`config.mk`:
```
export PLATFORM = asap7
export DESIGN_NAME = edge_filter
export DESIGN_NICKNAME = d
export VERILOG_FILES = /design/src/rtl/edge_filter_pkg.sv /design/src/rtl/edge_filter_sync.sv /design/src/rtl/edge_filter.sv
export SDC_FILE = /design/constraint.sdc
export NUM_CORES = 1
export LEC_CHECK = 0
export BUFFER_PORTS_ARGS = -buffer_cell BUFx2_ASAP7_75t_R
export CAP_MARGIN = 20
export CORE_MARGIN = 2
export CORE_UTILIZATION = 45
export CORNER = BC
export CTS_CLUSTER_DIAMETER = 30
export DETAILED_ROUTE_END_ITERATION = 6
export GPL_TIMING_DRIVEN = 0
export PLACE_DENSITY = 0.78
export SETUP_SLACK_MARGIN = 50.0
export SLEW_MARGIN = 20
export SYNTH_ARGS = -nofsm -noshare
export SYNTH_HDL_FRONTEND = slang
export SYNTH_HIERARCHICAL = 1
export SYNTH_MINIMUM_KEEP_SIZE = 0
export SYNTH_SLANG_ARGS = --single-unit
```
`constraint.sdc`:
```
# times in ps, capacitances in fF
create_clock -name aclk -period 240 [get_ports aclk]
set_input_delay 12 -clock aclk [delete_from_list [all_inputs] [get_ports aclk]]
set_output_delay 12 -clock aclk [all_outputs]
set_load 2 [all_outputs]
```
`src/rtl/edge_filter_pkg.sv`:
```
// edge_filter_pkg: control FSM encoding and default parameters for edge_filter
package edge_filter_pkg;
  localparam int DEF_CHANNELS     = 64;
  localparam int DEF_SYNC_STAGES  = 4;
  localparam int DEF_FILTER_WIDTH = 8;
  typedef enum logic {PRIME = 1'b0, RUN = 1'b1} state_t;
endpackage

```
`src/rtl/edge_filter_sync.sv`:
```
// sync_chain: multi-bit, multi-stage synchroniser without reset
module sync_chain #(
  parameter int WIDTH  = 1,
  parameter int STAGES = 2
) (
  input  logic             aclk,
  input  logic [WIDTH-1:0] d,
  output logic [WIDTH-1:0] q
);
  logic [STAGES-1:0][WIDTH-1:0] stage;
  // shift the asynchronous levels through the stages; metastability flops carry no reset
  always_ff @(posedge aclk) stage <= {stage[STAGES-2:0], d};
  assign q = stage[STAGES-1];
endmodule

```
`src/rtl/edge_filter.sv`:
```
// edge_filter: synchronised per-channel edge detector with sticky flags; glitch filter built in when EDGE_FILTER_DEBOUNCE_EN is defined
module edge_filter
  import edge_filter_pkg::*;
#(
  parameter int CHANNELS     = DEF_CHANNELS,
  parameter int SYNC_STAGES  = DEF_SYNC_STAGES,
  parameter int FILTER_WIDTH = DEF_FILTER_WIDTH
) (
  input  logic                    aclk,
  input  logic                    areset,
  input  logic [CHANNELS-1:0]     din,
  input  logic [CHANNELS-1:0]     cfg_rise,
  input  logic [CHANNELS-1:0]     cfg_fall,
  input  logic [FILTER_WIDTH-1:0] cfg_filter,
  input  logic [CHANNELS-1:0]     sts_clr,
  output logic [CHANNELS-1:0]     dout,
  output logic [CHANNELS-1:0]     sts_flags,
  output logic                    sts_any
);
  localparam int PW = $clog2(SYNC_STAGES + 1);
  state_t state, state_nx;
  logic [PW-1:0] prime_cnt;
  logic prime;
  logic [CHANNELS-1:0] sync, filt, filt_d, flags_nx;

  sync_chain #(.WIDTH(CHANNELS), .STAGES(SYNC_STAGES)) u_sync (
    .aclk (aclk),
    .d    (din),
    .q    (sync)
  );

  // state register and prime counter
  always_ff @(posedge aclk)
    if (areset) begin
      state     <= PRIME;
      prime_cnt <= '0;
    end else begin
      state     <= state_nx;
      prime_cnt <= prime ? prime_cnt + 1'b1 : prime_cnt;
    end

  // leave PRIME once the synchroniser has been flushed for S+1 cycles
  always_comb state_nx = (state == PRIME && prime_cnt == PW'(SYNC_STAGES)) ? RUN : state;

  // output decode: priming forces the filter to follow the synchronised level
  always_comb prime = state == PRIME;

`ifdef EDGE_FILTER_DEBOUNCE_EN
  logic [FILTER_WIDTH-1:0] cnt [CHANNELS];
  // glitch filter: a change is accepted after cfg_filter+1 consecutive differing cycles
  always_ff @(posedge aclk)
    for (int i = 0; i < CHANNELS; i++)
      if (areset || prime) begin
        filt[i] <= sync[i] & ~areset;
        cnt[i]  <= '0;
      end else if (sync[i] == filt[i])
        cnt[i] <= '0;
      else if (cnt[i] >= cfg_filter) begin
        filt[i] <= sync[i];
        cnt[i]  <= '0;
      end else
        cnt[i] <= cnt[i] + FILTER_WIDTH'(cnt[i] != '1);
`else
  logic unused_cfg_filter;
  assign unused_cfg_filter = ^cfg_filter;
  // without the glitch filter the synchronised level is taken directly
  always_ff @(posedge aclk) filt <= areset ? '0 : sync;
`endif

  // edge detection against the previous filtered level, gated by the per-channel enables
  always_ff @(posedge aclk)
    if (areset) begin
      filt_d <= '0;
      dout   <= '0;
    end else if (prime) begin
      filt_d <= sync;
      dout   <= '0;
    end else begin
      filt_d <= filt;
      dout   <= (filt & ~filt_d & cfg_rise) | (~filt & filt_d & cfg_fall);
    end

  // a new pulse wins over a simultaneous clear
  always_comb flags_nx = (sts_flags & ~sts_clr) | dout;

  // sticky flags and a summary bit that tracks them in the same cycle
  always_ff @(posedge aclk) begin
    sts_flags <= areset ? '0 : flags_nx;
    sts_any   <= ~areset & |flags_nx;
  end
endmodule

```
Word-level counts from Yosys, hierarchy flattened
Index checks and enable logic that the tools add are counted.
- flip-flop bits (word level): 517
- input bits: 266
- output and inout bits: 129
- logic and storage cells: 30
- $add $sub $neg: 1
- equal/unequal tests: 1
- muxes and demuxes: 1
- bitwise logic cells: 13
- reductions and logical operators: 3
- operators by type and width (operator ; count):
    AND 64 bit ; 5
    NOT 64 bit ; 3
    OR 64 bit ; 2
    two-way mux 64 bit ; 1
    OR reduction 64 bit ; 1
    adder 3 x 1 -> 3 bit (second input constant) ; 1
    == test 3 bit (second input constant) ; 1
    NOT 1 bit ; 2
    OR reduction 2 bit ; 1
    AND 1 bit ; 1
    logical AND 1 bit ; 1

Logic depth before layout (Yosys ltp)
Gate-level depths: netlist (run 1).
- depth in word-level cells: 5
- depth in mapped cells: 5
- depth with buffers taken out: 5

Hierarchy
Netlist (run 1), hierarchy kept.
- by module, submodules not included (module ; times used ; cells each ; area each (µm²) ; sequential area each (µm²)):
    edge_filter ; 1 ; 1104 ; 142.170 ; 76.108
    sync_chain ; 1 ; 576 ; 97.978 ; 74.650

Worst setup path before layout (run 1)
No wires, ideal clock.
- kind: register to register
- start point: reg sts_flags[48]
- end point: reg sts_any
- setup time: 11.4 ps
- arrival: 138.0 ps
- data required time: 228.6 ps
- setup slack: 90.6 ps
- cell stages (with the launch flop): 6
- path buffers: 0
- period minus slack after synthesis: 149.4 ps
- cell sequence: DFFHQNx1 -> OA21x2 -> AND4x1 -> AND5x1 -> AND4x1 -> AOI21x1
- longest elaborated chain between the ends: 4
- ends and longest elaborated chain (item ; RTL line ; RTL):
    start: declaration ; edge_filter.sv:17 ; output logic [CHANNELS-1:0] sts_flags,
    start signal: assignment ; edge_filter.sv:88 ; sts_flags <= areset ? '0 : flags_nx;
    AND 64 bit ; edge_filter.sv:84 ; always_comb flags_nx = (sts_flags & ~sts_clr) | dout;
    OR 64 bit ; edge_filter.sv:84 ;
    OR reduction 64 bit ; edge_filter.sv:89 ; sts_any <= ~areset & |flags_nx;
    AND 1 bit ; edge_filter.sv:89 ;
    end signal: assignment ; edge_filter.sv:89 ;
    end: declaration ; edge_filter.sv:18 ; output logic sts_any
No other way between the ends.
A chain may end at the register's enable or synchronous reset.

Worst setup path after layout (run 1)
- start point: reg state
- end point: reg filt_d[51]
- longest elaborated chain between the ends: 1
- ends and longest elaborated chain (item ; RTL line ; RTL):
    start: declaration ; edge_filter.sv:21 ; state_t state, state_nx;
    start signal: assignment ; edge_filter.sv:38 ; state <= state_nx;
    two-way mux 64 bit ; edge_filter.sv:75 ; end else if (prime) begin
    end signal: assignment ; edge_filter.sv:76 ; filt_d <= sync;
    end signal: assignment ; edge_filter.sv:79 ; filt_d <= filt;
    end: declaration ; edge_filter.sv:24 ; logic [CHANNELS-1:0] sync, filt, filt_d, flags_nx;
No other way between the ends.

==> impl_metrics.env, run 1 <==
export IMPL_cp_cell_sequence="INVx2 -> BUFx2 -> BUFx3 -> NAND2x1 -> OA211x2"
export IMPL_drive_gt1_share_pct=66.02
export IMPL_start_util_pct=46.03
export IMPL_post_dp_hpwl_mm=4.447
export IMPL_die_area_um2=734.5
export IMPL_yosys_area_top_type="DFFHQNx1"
export IMPL_drc_errors=0
export IMPL_critPathLaunchType="flop"
export IMPL_grt_usage_pct=9.695
export IMPL_ios=395
export IMPL_internal_power_mw=5.018
export IMPL_firstDrtPassIters=4
export IMPL_setup_violations=0
export IMPL_cts_buffer_depth=3
export IMPL_io_buffers=386
export IMPL_fmax_ghz=5.889
export IMPL_path_class="reg -> reg"
export IMPL_p_sw_mw=1.494
export IMPL_cp_arrival_ps=232
export IMPL_vias_per_cell=5.995
export IMPL_min_period_ps=169.8
export IMPL_holdWs_ps=-24.87
export IMPL_p_seq_share_pct=52.6
export IMPL_clock_power_share_pct=36.3
export IMPL_synth_area_top_cells="DFFHQNx1 (63%), INVx3 (7.8%), OA21x2 (5.5%)"
export IMPL_gp_congestion=0.5944
export IMPL_detail_route_wl_per_cell_um=2.318
export IMPL_num_rows=84
export IMPL_clkSlewWorstSetupHoldPaths_ps=17
export IMPL_leakagePower_nw=229.3
export IMPL_peakVddDrop_uv=8610
export IMPL_seq_area_frac_synth_pct=62.78
export IMPL_die_y_um=27.10
export IMPL_switching_share_pct=22.94
export IMPL_violations="negative hold slack"
export IMPL_synthesis_nets=1946
export IMPL_slowest_stage="DFFHQNx1"
export IMPL_rsz0062_at_grt="false"
export IMPL_syn_inst=1680
export IMPL_slew_headroom_pct=78.33
export IMPL_grt_max_degree=28
export IMPL_power_density_nw_per_um2=18220
export IMPL_netlist_area_um2=240.1
export IMPL_grt_pass1_wl_mm=8.840
export IMPL_ys_ff_latch=517
export IMPL_clock_root_buffer="BUFx8"
export IMPL_die_x_um=27.10
export IMPL_antenna_cells=0
export IMPL_drtAntennaViolNets=0
export IMPL_grt_ovfl_total=0
export IMPL_numCtsBuffers=25
export IMPL_cts_tree="done"
export IMPL_fin_worst_skew_ps=7.616
export IMPL_yosys_warnings=33
export IMPL_max_stage_delay_ps=44
export IMPL_slew_viol_final=0
export IMPL_min_path_type="in -> reg"
export IMPL_postCtsSetupBuffers=0
export IMPL_fp_coreArea_um2=521.7
export IMPL_max_cap_violations=0
export IMPL_outcome="finished, violations left"
export IMPL_power_frac_comb_pct=11.1
export IMPL_nets=3366
export IMPL_htree_num_levels=1
export IMPL_tightest_slew_ps=69.36
export IMPL_finalSetupTns_ps=0
export IMPL_wirelength_mm=7.607
export IMPL_clock_sinks=517
export IMPL_finalHoldViolations=27
export IMPL_synth_top_area_share_pct=62.78
export IMPL_grt_pass1_vias=16070
export IMPL_cp_max_fo=10
export IMPL_drt_iter0_markers=346
export IMPL_fill_cells=1887
export IMPL_synth_distinct_cells=18
export IMPL_ctsResizeCount=0
export IMPL_final_period_utilization_pct=70.76
export IMPL_area_delta_synth_final_pct=48.85
export IMPL_worstSetupEndpointType="flop"
export IMPL_synth_avg_cell_area_um2=0.1429
export IMPL_worst_ep_required_time_ps=303
export IMPL_clock_latency_ps=75
export IMPL_vias=19680
export IMPL_cp_num_buf_inv=3
export IMPL_postCtsHoldBufs=458
export IMPL_critical_path_top_delay_family="buffers and inverters"
==> worst register-to-register path, stage by stage (launching register included) <==
cell and delay (ps):
DFFHQNx1 44, INVx2 14, BUFx2 30, BUFx3 33, NAND2x1 21, OA211x2 21
==> cell families (layout without fill, tap and decap cells) <==
family	count (synthesis)	count (layout)	share of synthesized area, %
flip-flops	517	517	62.78
buffers and inverters	621	2055	15.72
AO/OA/AOI/OAI	194	194	8.639
AND/OR/NAND/NOR	347	347	12.80
XOR/XNOR	1	1	0.06678
==> per-stage QoR <==
stage | std cells | utilization, % | instance area (um2) | total power [mW] | setup slack (ps)
floorplan | 1680 | - | 240.1 | 3.776 | 90.59
global placement | 2234 | 52.36 | 273.2 | 3.913 | 66.17
detailed placement | 2234 | 52.36 | 273.2 | 3.924 | 65.03
CTS | 2733 | 60.84 | 317.4 | 6.303 | 69.17
global route | 3282 | 68.51 | 357.5 | 6.619 | 59.91
finish | 3282 | 68.51 | 357.5 | 6.513 | 70.18
==> flip-flops by register name (all words and copies together), names as in the netlist <==
| signal | flops |
|---|---|
| u_sync/stage | 192 |
| sts_any | 1 |
| filt_d | 64 |
| sts_flags | 64 |
| filt | 64 |
| u_sync/q | 64 |
| dout | 64 |
| prime_cnt | 3 |
| state | 1 |
==> area by class of cell <==
type                       instances  area, um2  share of cell area [%]
multi-input combinational        542      51.64                   14.45
clock inverter                     3     0.3062                 0.08565
clock buffer                      38      10.56                   2.953
timing repair buffer            1393      101.6                   28.41
tap                              168      4.899                   1.370
inverter                         516      30.05                   8.406
buffer                           105      7.698                   2.154
sequential                       517      150.8                   42.17
==> power groups by stage <==
stage	registers [mW]	clock network (mW)	logic [mW]
global placement	3.52	0	0.397
detailed placement	3.52	0	0.405
finish	3.42	2.37	0.722
global route	3.42	2.45	0.747
floorplan	3.51	0	0.267
CTS	3.42	2.35	0.525
==> worst paths after layout <==
path	from	end	slack (ps)	depth (start not counted)
hold / removal	cfg_rise[17]	dout[17]$_SDFF_PP0_	-25	4
setup reg to reg	state$_SDFFE_PP0P_	filt_d[51]$_SDFF_PP0_	70	5
hold reg to reg	u_sync/stage[116]$_DFF_P_	u_sync/stage[180]$_DFF_P_	26	1
setup / recovery	state$_SDFFE_PP0P_	filt_d[51]$_SDFF_PP0_	70	5
==> per-layer routing <==
layer / vias to the layer above / routed length [um] / global-route usage, %
M7: - / 8 / 0.08391
M2: 10090 / 2296 / 18.45
M1: 7705 / - / -
M5: 6 / 554 / 4.428
M3: 1462 / 3976 / 21.06
M4: 409 / 771 / 3.083
M6: 6 / 0 / 0
==> synth_stat cells <==
| master | count |
|---|---|
| DFFHQNx1 | 517 |
| INVx1 | 259 |
| INVx3 | 256 |
| AND3x1 | 131 |
| OA21x2 | 129 |
| BUFx2 | 102 |
| NAND2x1 | 66 |
| AND2x2 | 65 |
| NOR2x1 | 65 |
| OA211x2 | 64 |
| AND4x1 | 10 |
| AND5x1 | 8 |
| BUFx3 | 3 |
| AOI21x1 | 1 |
| INVx2 | 1 |
| OR2x2 | 1 |
| OR3x1 | 1 |
| XNOR2x2 | 1 |
==> cell usage in the layout (no fill, tap or decap), drive strengths merged <==
cell    synthesis  layout
OA21          129     129
DFFHQN        517     517
NAND2          66      66
INV           516     519
AND3          131     131
OR3             1       1
OR2             1       1
AOI21           1       1
BUF           105    1536
XNOR2           1       1
NOR2           65      65
AND2           65      65
OA211          64      64
AND4           10      10
AND5            8       8
Note: power is estimated with default switching activity, not from simulation.
==> run 2, diff against run 1 <==
PLACE_DENSITY = 0.8   (was 0.78)
clock period = 140 ps   (was 240 ps; I/O delays follow)
==> run 2 against run 1 <==
The run ends with negative hold slack, negative setup slack unresolved. Worst setup slack lost 100 ps. Critical path depth is the same. Sequential power grew 72%. Combinational power grew 110%. Register-to-register slack lost 100 ps. Clock skew grew 1.7 ps. Utilization grew 4.1 points. Via count grew 5.7%.
==> impl_metrics.env, run 2 (synthesis results as in run 1) <==
export IMPL_outcome="finished, violations left"
export IMPL_violations="negative hold slack, negative setup slack"
export IMPL_slew_headroom_pct=82.47
export IMPL_multi_input_area_um2=54.91
export IMPL_largest_register="u_sync/stage"
export IMPL_gp_congestion=0.6133
export IMPL_holdWs_ps=-51.35
export IMPL_finish_utilization_pct=72.64
export IMPL_drc_errors=0
export IMPL_final_period_utilization_pct=121.2
export IMPL_clkSlewWorstSetupHoldPaths_ps=19
export IMPL_fin_worst_skew_ps=9.303
export IMPL_grt_usage_pct=10.09
export IMPL_max_stage_delay_ps=49
export IMPL_ios=395
export IMPL_dp_cells=2234
export IMPL_design_area_um2=379.0
export IMPL_clock_root_buffer="BUFx8"
export IMPL_mostFrequentLayoutCell="BUFx2"
export IMPL_drive_gt1_share_pct=68.84
export IMPL_die_x_um=27.10
export IMPL_setup_slack_ps=-29.74
export IMPL_die_area_um2=734.5
export IMPL_critPathLaunchType="flop"
export IMPL_setup_violations=211
export IMPL_start_util_pct=46.03
export IMPL_power_density_nw_per_um2=30800
export IMPL_largest_register_ff_count=192
export IMPL_max_cap_violations=0
export IMPL_path_class="reg -> reg"
export IMPL_antenna_cells=0
export IMPL_worst_ep_required_time_ps=207
export IMPL_drtAntennaViolNets=0
export IMPL_slew_viol_final=0
export IMPL_cp_max_fo=2
export IMPL_min_period_ps=169.7
export IMPL_firstDrtPassIters=4
export IMPL_vias=20800
export IMPL_io_buffers=386
export IMPL_numCtsBuffers=26
export IMPL_cp_arrival_ps=237
export IMPL_fmax_ghz=5.891
export IMPL_place_area_um2=276.7
export IMPL_fin_cells=3384
export IMPL_tightest_slew_ps=56.11
export IMPL_vias_per_cell=6.146
export IMPL_wirelength_mm=8.209
export IMPL_clock_sinks=517
export IMPL_pre_cts_ws_ps=-26.14
export IMPL_cts_buffer_depth=3
export IMPL_cts_tree="done"
export IMPL_detail_route_wl_per_cell_um=2.426
export IMPL_finalSetupTns_ps=-1808
export IMPL_grt_pass1_vias=16710
export IMPL_crit_top_cell="AND4x1"
export IMPL_fp_coreArea_um2=521.7
export IMPL_wl_m4_um=832
export IMPL_wl_m2_mm=2.525
export IMPL_peakVddDrop_uv=14670
export IMPL_grt_pass1_wl_mm=9.204
export IMPL_dr_wl_m3_mm=4.223
export IMPL_fill_cells=1739
export IMPL_drt_iter0_markers=353
export IMPL_leakagePower_nw=252.9
export IMPL_critical_path_top_delay_family="simple AND/OR/NAND/NOR gates"
export IMPL_grt_max_degree=28
export IMPL_worstSetupEndpointType="flop"
export IMPL_clock_latency_ps=77
export IMPL_nets=3462
export IMPL_die_y_um=27.10
export IMPL_cp_num_buf_inv=0
export IMPL_area_delta_synth_final_pct=57.82
export IMPL_grt_ovfl_total=0
export IMPL_cp_cell_sequence="OA21x2 -> AND4x1 -> AND5x1 -> AND4x1 -> AOI21x1"
export IMPL_post_dp_hpwl_mm=4.363
export IMPL_slowest_stage="DFFHQNx1"
export IMPL_finalHoldViolations=66
export IMPL_min_path_type="in -> reg"
export IMPL_register_area_um2=150.8
export IMPL_rsz0062_at_grt="true"
export IMPL_finalPower_mw=11.67
export IMPL_final_cell_mix="BUFx2 (1371), DFFHQNx1 (517), INVx1 (259), INVx3 (258), BUFx3 (165)"
export IMPL_htree_num_levels=1
export IMPL_num_rows=84
[run 2: cell count changes in the layout (fill, tap and decap cells not counted), moves of 2 or more]
cell	change
BUFx3	+162
BUFx2	-128
NAND2x1	-55
NAND2x2	+55
BUFx12f	+29
BUFx6f	+29
INVx5	+4
BUFx4f	+3
INVx6	-2
[run 2: worst paths after layout]
| path | start | to | slack [ps] | depth (start not counted) |
|---|---|---|---|---|
| setup / recovery | dout[40]$_SDFF_PP0_ | sts_any$_DFF_P_ | -30 | 5 |
| hold / removal | sts_clr[8] | sts_flags[8]$_SDFF_PP0_ | -51 | 3 |
| setup reg to reg | dout[40]$_SDFF_PP0_ | sts_any$_DFF_P_ | -30 | 5 |
| hold reg to reg | u_sync/stage[164]$_DFF_P_ | u_sync/q[36]$_DFF_P_ | 24 | 1 |
[run 2: repair_timing]
item / CTS / global route
hold endpoints to repair: 193 / 178
gates resized for setup: 228 / 18
setup buffers: 27 / 21
pin swaps: 41 / 24
hold buffers: 469 / 565
endpoints found under the setup margin: 264 / 274
gates cloned: 20 / 0
[run 2: power by group]
| group | total, mW | internal, mW | switching [mW] | leakage (nW) |
|---|---|---|---|---|
| sequential | 5.88 | 5.67 | 0.214 | 80.9 |
| combinational | 1.53 | 0.978 | 0.549 | 160 |
| clock | 4.26 | 2.24 | 2.02 | 11.5 |
[run 2: area by class of cell]
cell class                 instances  area share (%)
sequential                       517           39.78
timing repair buffer            1488           30.34
multi-input combinational        542           14.49
inverter                         516           7.932
buffer                           105           2.958
clock buffer                      40           2.858
tap                              168           1.293
clock inverter                     8          0.3501
[run 2: routing by layer]
metal  track usage [%]  vias up
M1                   -     7903
M2               19.69    10910
M3               21.33     1596
M4               3.513      393
M5               4.580        2
M6                   0        0
M7                   0        -
[run 2: worst min-delay path, cell delays in order]
cell and delay, ps:
BUFx2 10, OA21x2 16, NOR2x1 6
==> run 3, diff against run 2 <==
ABC_AREA = 1   (was not set)
PLACE_DENSITY = 0.78   (was 0.8)
clock period = 190 ps   (was 140 ps; I/O delays follow)
==> run 3 against run 2 <==
The flow finishes with violations (negative hold slack). Clock skew is 1.5 ps higher. Non-clock buffer count rose by 56. Worst setup slack better by 58 ps. Sequential power shrank 27%. Area after synthesis increased by 1.5%. Register-to-register slack improved by 60 ps. Critical path type is now reg -> out. Utilization shrank 1.6 points. First-iteration DRC count increased by 3.7%. Hold slack improved by 21 ps. Clock power shrank 25%. Critical path depth decreased by 3. Via count grew 0.14%.
==> impl_metrics.env, run 3 <==
export IMPL_fin_worst_skew_ps=10.83
export IMPL_fill_cells=1731
export IMPL_holdWs_ps=-30.76
export IMPL_grt_usage_pct=10.14
export IMPL_fmax_ghz=6.187
export IMPL_mostFrequentLayoutCell="BUFx2"
export IMPL_final_period_utilization_pct=85.06
export IMPL_grt_ovfl_total=0
export IMPL_clkSlewWorstSetupHoldPaths_ps=16
export IMPL_grt_max_degree=27
export IMPL_finalHoldViolations=49
export IMPL_tightest_slew_ps=46.58
export IMPL_slew_viol_final=0
export IMPL_fp_coreArea_um2=531.7
export IMPL_setup_violations=0
export IMPL_min_path_cells=3
export IMPL_die_area_um2=743.7
export IMPL_synth_top_area_share_pct=61.87
export IMPL_rsz0062_at_grt="true"
export IMPL_leakagePower_nw=255.1
export IMPL_drive_gt1_share_pct=68.16
export IMPL_grt_pass1_vias=16770
export IMPL_dr_wl_m3_mm=4.442
export IMPL_yosys_warnings=33
export IMPL_nets=3501
export IMPL_min_path_type="in -> reg"
export IMPL_drtAntennaViolNets=0
export IMPL_wl_m2_mm=2.352
export IMPL_antenna_cells=0
export IMPL_drt_iter0_markers=366
export IMPL_cts_buffer_depth=3
export IMPL_finalPower_mw=8.519
export IMPL_clock_root_buffer="BUFx8"
export IMPL_die_x_um=27.27
export IMPL_netlist_area_um2=243.7
export IMPL_max_cap_violations=0
export IMPL_worst_ep_required_time_ps=181
export IMPL_violations="negative hold slack"
export IMPL_outcome="finished, violations left"
export IMPL_async_flop_share_pct=0
export IMPL_vias_per_cell=6.083
export IMPL_post_dp_hpwl_mm=4.276
export IMPL_peakVddDrop_uv=10730
export IMPL_yosys_area_top_type="DFFHQNx1"
export IMPL_synth_area_top_cells="DFFHQNx1 (62%), INVx3 (7.7%), INVx1 (4.7%)"
export IMPL_cp_arrival_ps=152
export IMPL_largest_register="u_sync/stage"
export IMPL_largest_register_ff_count=192
export IMPL_synth_common_cells="DFFHQNx1 (517), INVx1 (261), INVx3 (256), AND3x1 (130), AND2x2 (98)"
export IMPL_gp_congestion=0.6121
export IMPL_min_period_ps=161.6
export IMPL_finish_utilization_pct=71.08
export IMPL_synthSimpleGateAreaFrac_pct=12.42
export IMPL_grt_pass1_wl_mm=9.292
export IMPL_syn_inst=1658
export IMPL_io_buffers=385
export IMPL_ys_ff_latch=517
export IMPL_drc_errors=0
export IMPL_power_density_nw_per_um2=22540
export IMPL_clock_latency_ps=78
export IMPL_final_cell_mix="BUFx2 (1376), DFFHQNx1 (513), INVx3 (259), INVx1 (258), BUFx3 (253)"
export IMPL_slew_headroom_pct=85.44
export IMPL_setup_slack_ps=28.38
export IMPL_synth_most_common_cell="DFFHQNx1"
export IMPL_synthesis_nets=1924
export IMPL_worstSetupEndpointType="output pin"
export IMPL_synth_distinct_cells=20
export IMPL_synth_avg_cell_area_um2=0.1470
export IMPL_seq_area_frac_synth_pct=61.87
export IMPL_reg2reg_depth=8
export IMPL_highest_layer="M7"
export IMPL_ys_flop_type="DFFHQNx1"
export IMPL_path_class="reg -> out"
export IMPL_wl_m4_um=804
export IMPL_start_util_pct=45.83
export IMPL_vias=20830
export IMPL_synth_compound_area_share_pct=9.789
export IMPL_num_rows=85
export IMPL_finalSetupTns_ps=0
export IMPL_numCtsBuffers=26
export IMPL_cp_max_fo=2
export IMPL_detail_route_wl_per_cell_um=2.433
export IMPL_clock_sinks=517
export IMPL_pre_cts_ws_ps=36.11
export IMPL_die_y_um=27.27
export IMPL_htree_num_levels=1
export IMPL_cts_tree="done"
export IMPL_critPathLaunchType="flop"
export IMPL_synth_fa_ha_area_share_pct=0
export IMPL_wirelength_mm=8.330
export IMPL_synth_comb_area_leader="buffers and inverters"
export IMPL_synthXorXnorAreaFrac_pct=0
export IMPL_area_delta_synth_final_pct=55.09
export IMPL_ios=395
export IMPL_firstDrtPassIters=5
-- run 3: cell count changes in the layout (fill, tap and decap cells not counted), sizes merged, moves of 18 or more --
cell and change:
OAI21 +64, OA21 -63, OA22 +64, BUF +57, NOR2 -18, NAND2 -45, OA211 -64, AND2 +63
-- run 3: power breakdown --
group          total [mW]  internal [mW]  leakage, nW  switching [mW]
clock                3.20           1.72         11.8            1.48
combinational       0.994          0.624          162           0.370
sequential           4.32           4.18         81.1           0.137
-- run 3: metrics by stage --
stage | hold slack, ps | instance area [um2] | instances
after floorplan | 0.3025 | 243.7 | 1658
after global placement | 11.25 | 276.7 | 2213
after detailed placement | 11.33 | 276.7 | 2213
after CTS | -49.07 | 334.3 | 2836
after global routing | -33.12 | 377.9 | 3424
final | -30.76 | 377.9 | 3424
-- run 3: final cells by class --
class	count	area, um2	share of cell area, %
Buffer	100	9.069	2.400
Clock buffer	41	11.36	3.005
Multi-Input combinational cell	523	54.12	14.32
Sequential cell	517	150.8	39.91
Clock inverter	6	0.8019	0.2122
Timing Repair Buffer	1549	116.6	30.84
Tap cell	170	4.957	1.312
Inverter	518	30.22	7.998
-- run 3: per-layer routing --
layer,vias up,track usage [%]
M7,-,0
M6,2,0
M5,2,5.685
M4,512,3.231
M3,1700,22.54
M2,10690,17.81
M1,7920,-
-- run 3: repair_timing --
item,CTS,global route
endpoints found under the hold margin,293,155
resized for setup,133,20
pin swaps,11,2
setup endpoints to repair,202,196
setup buffers,103,15
hold buffers,473,573
-- run 3: critical path, cell delays in order (launching register included) --
cell      delay [ps]
DFFHQNx1          43
INVx1             13
BUFx3             17
-- run 3: logic make-up (layout without fill, tap and decap cells) --
group / Yosys count / count (layout)
DFF: 517 / 517
buffers and inverters: 618 / 2214
AOI/OAI and AO/OA: 197 / 197
and+or+nand+nor: 326 / 326
-- run 3: final timing paths --
path	from	endpoint	slack [ps]
max	sts_flags[1]$_SDFF_PP0_	sts_flags[1]	28
min	cfg_fall[37]	dout[37]$_SDFF_PP0_	-31
max reg2reg	sts_flags[40]$_SDFF_PP0_	sts_any$_DFF_P_	30
min reg2reg	u_sync/stage[149]$_DFF_P_	u_sync/q[21]$_DFF_P_	20
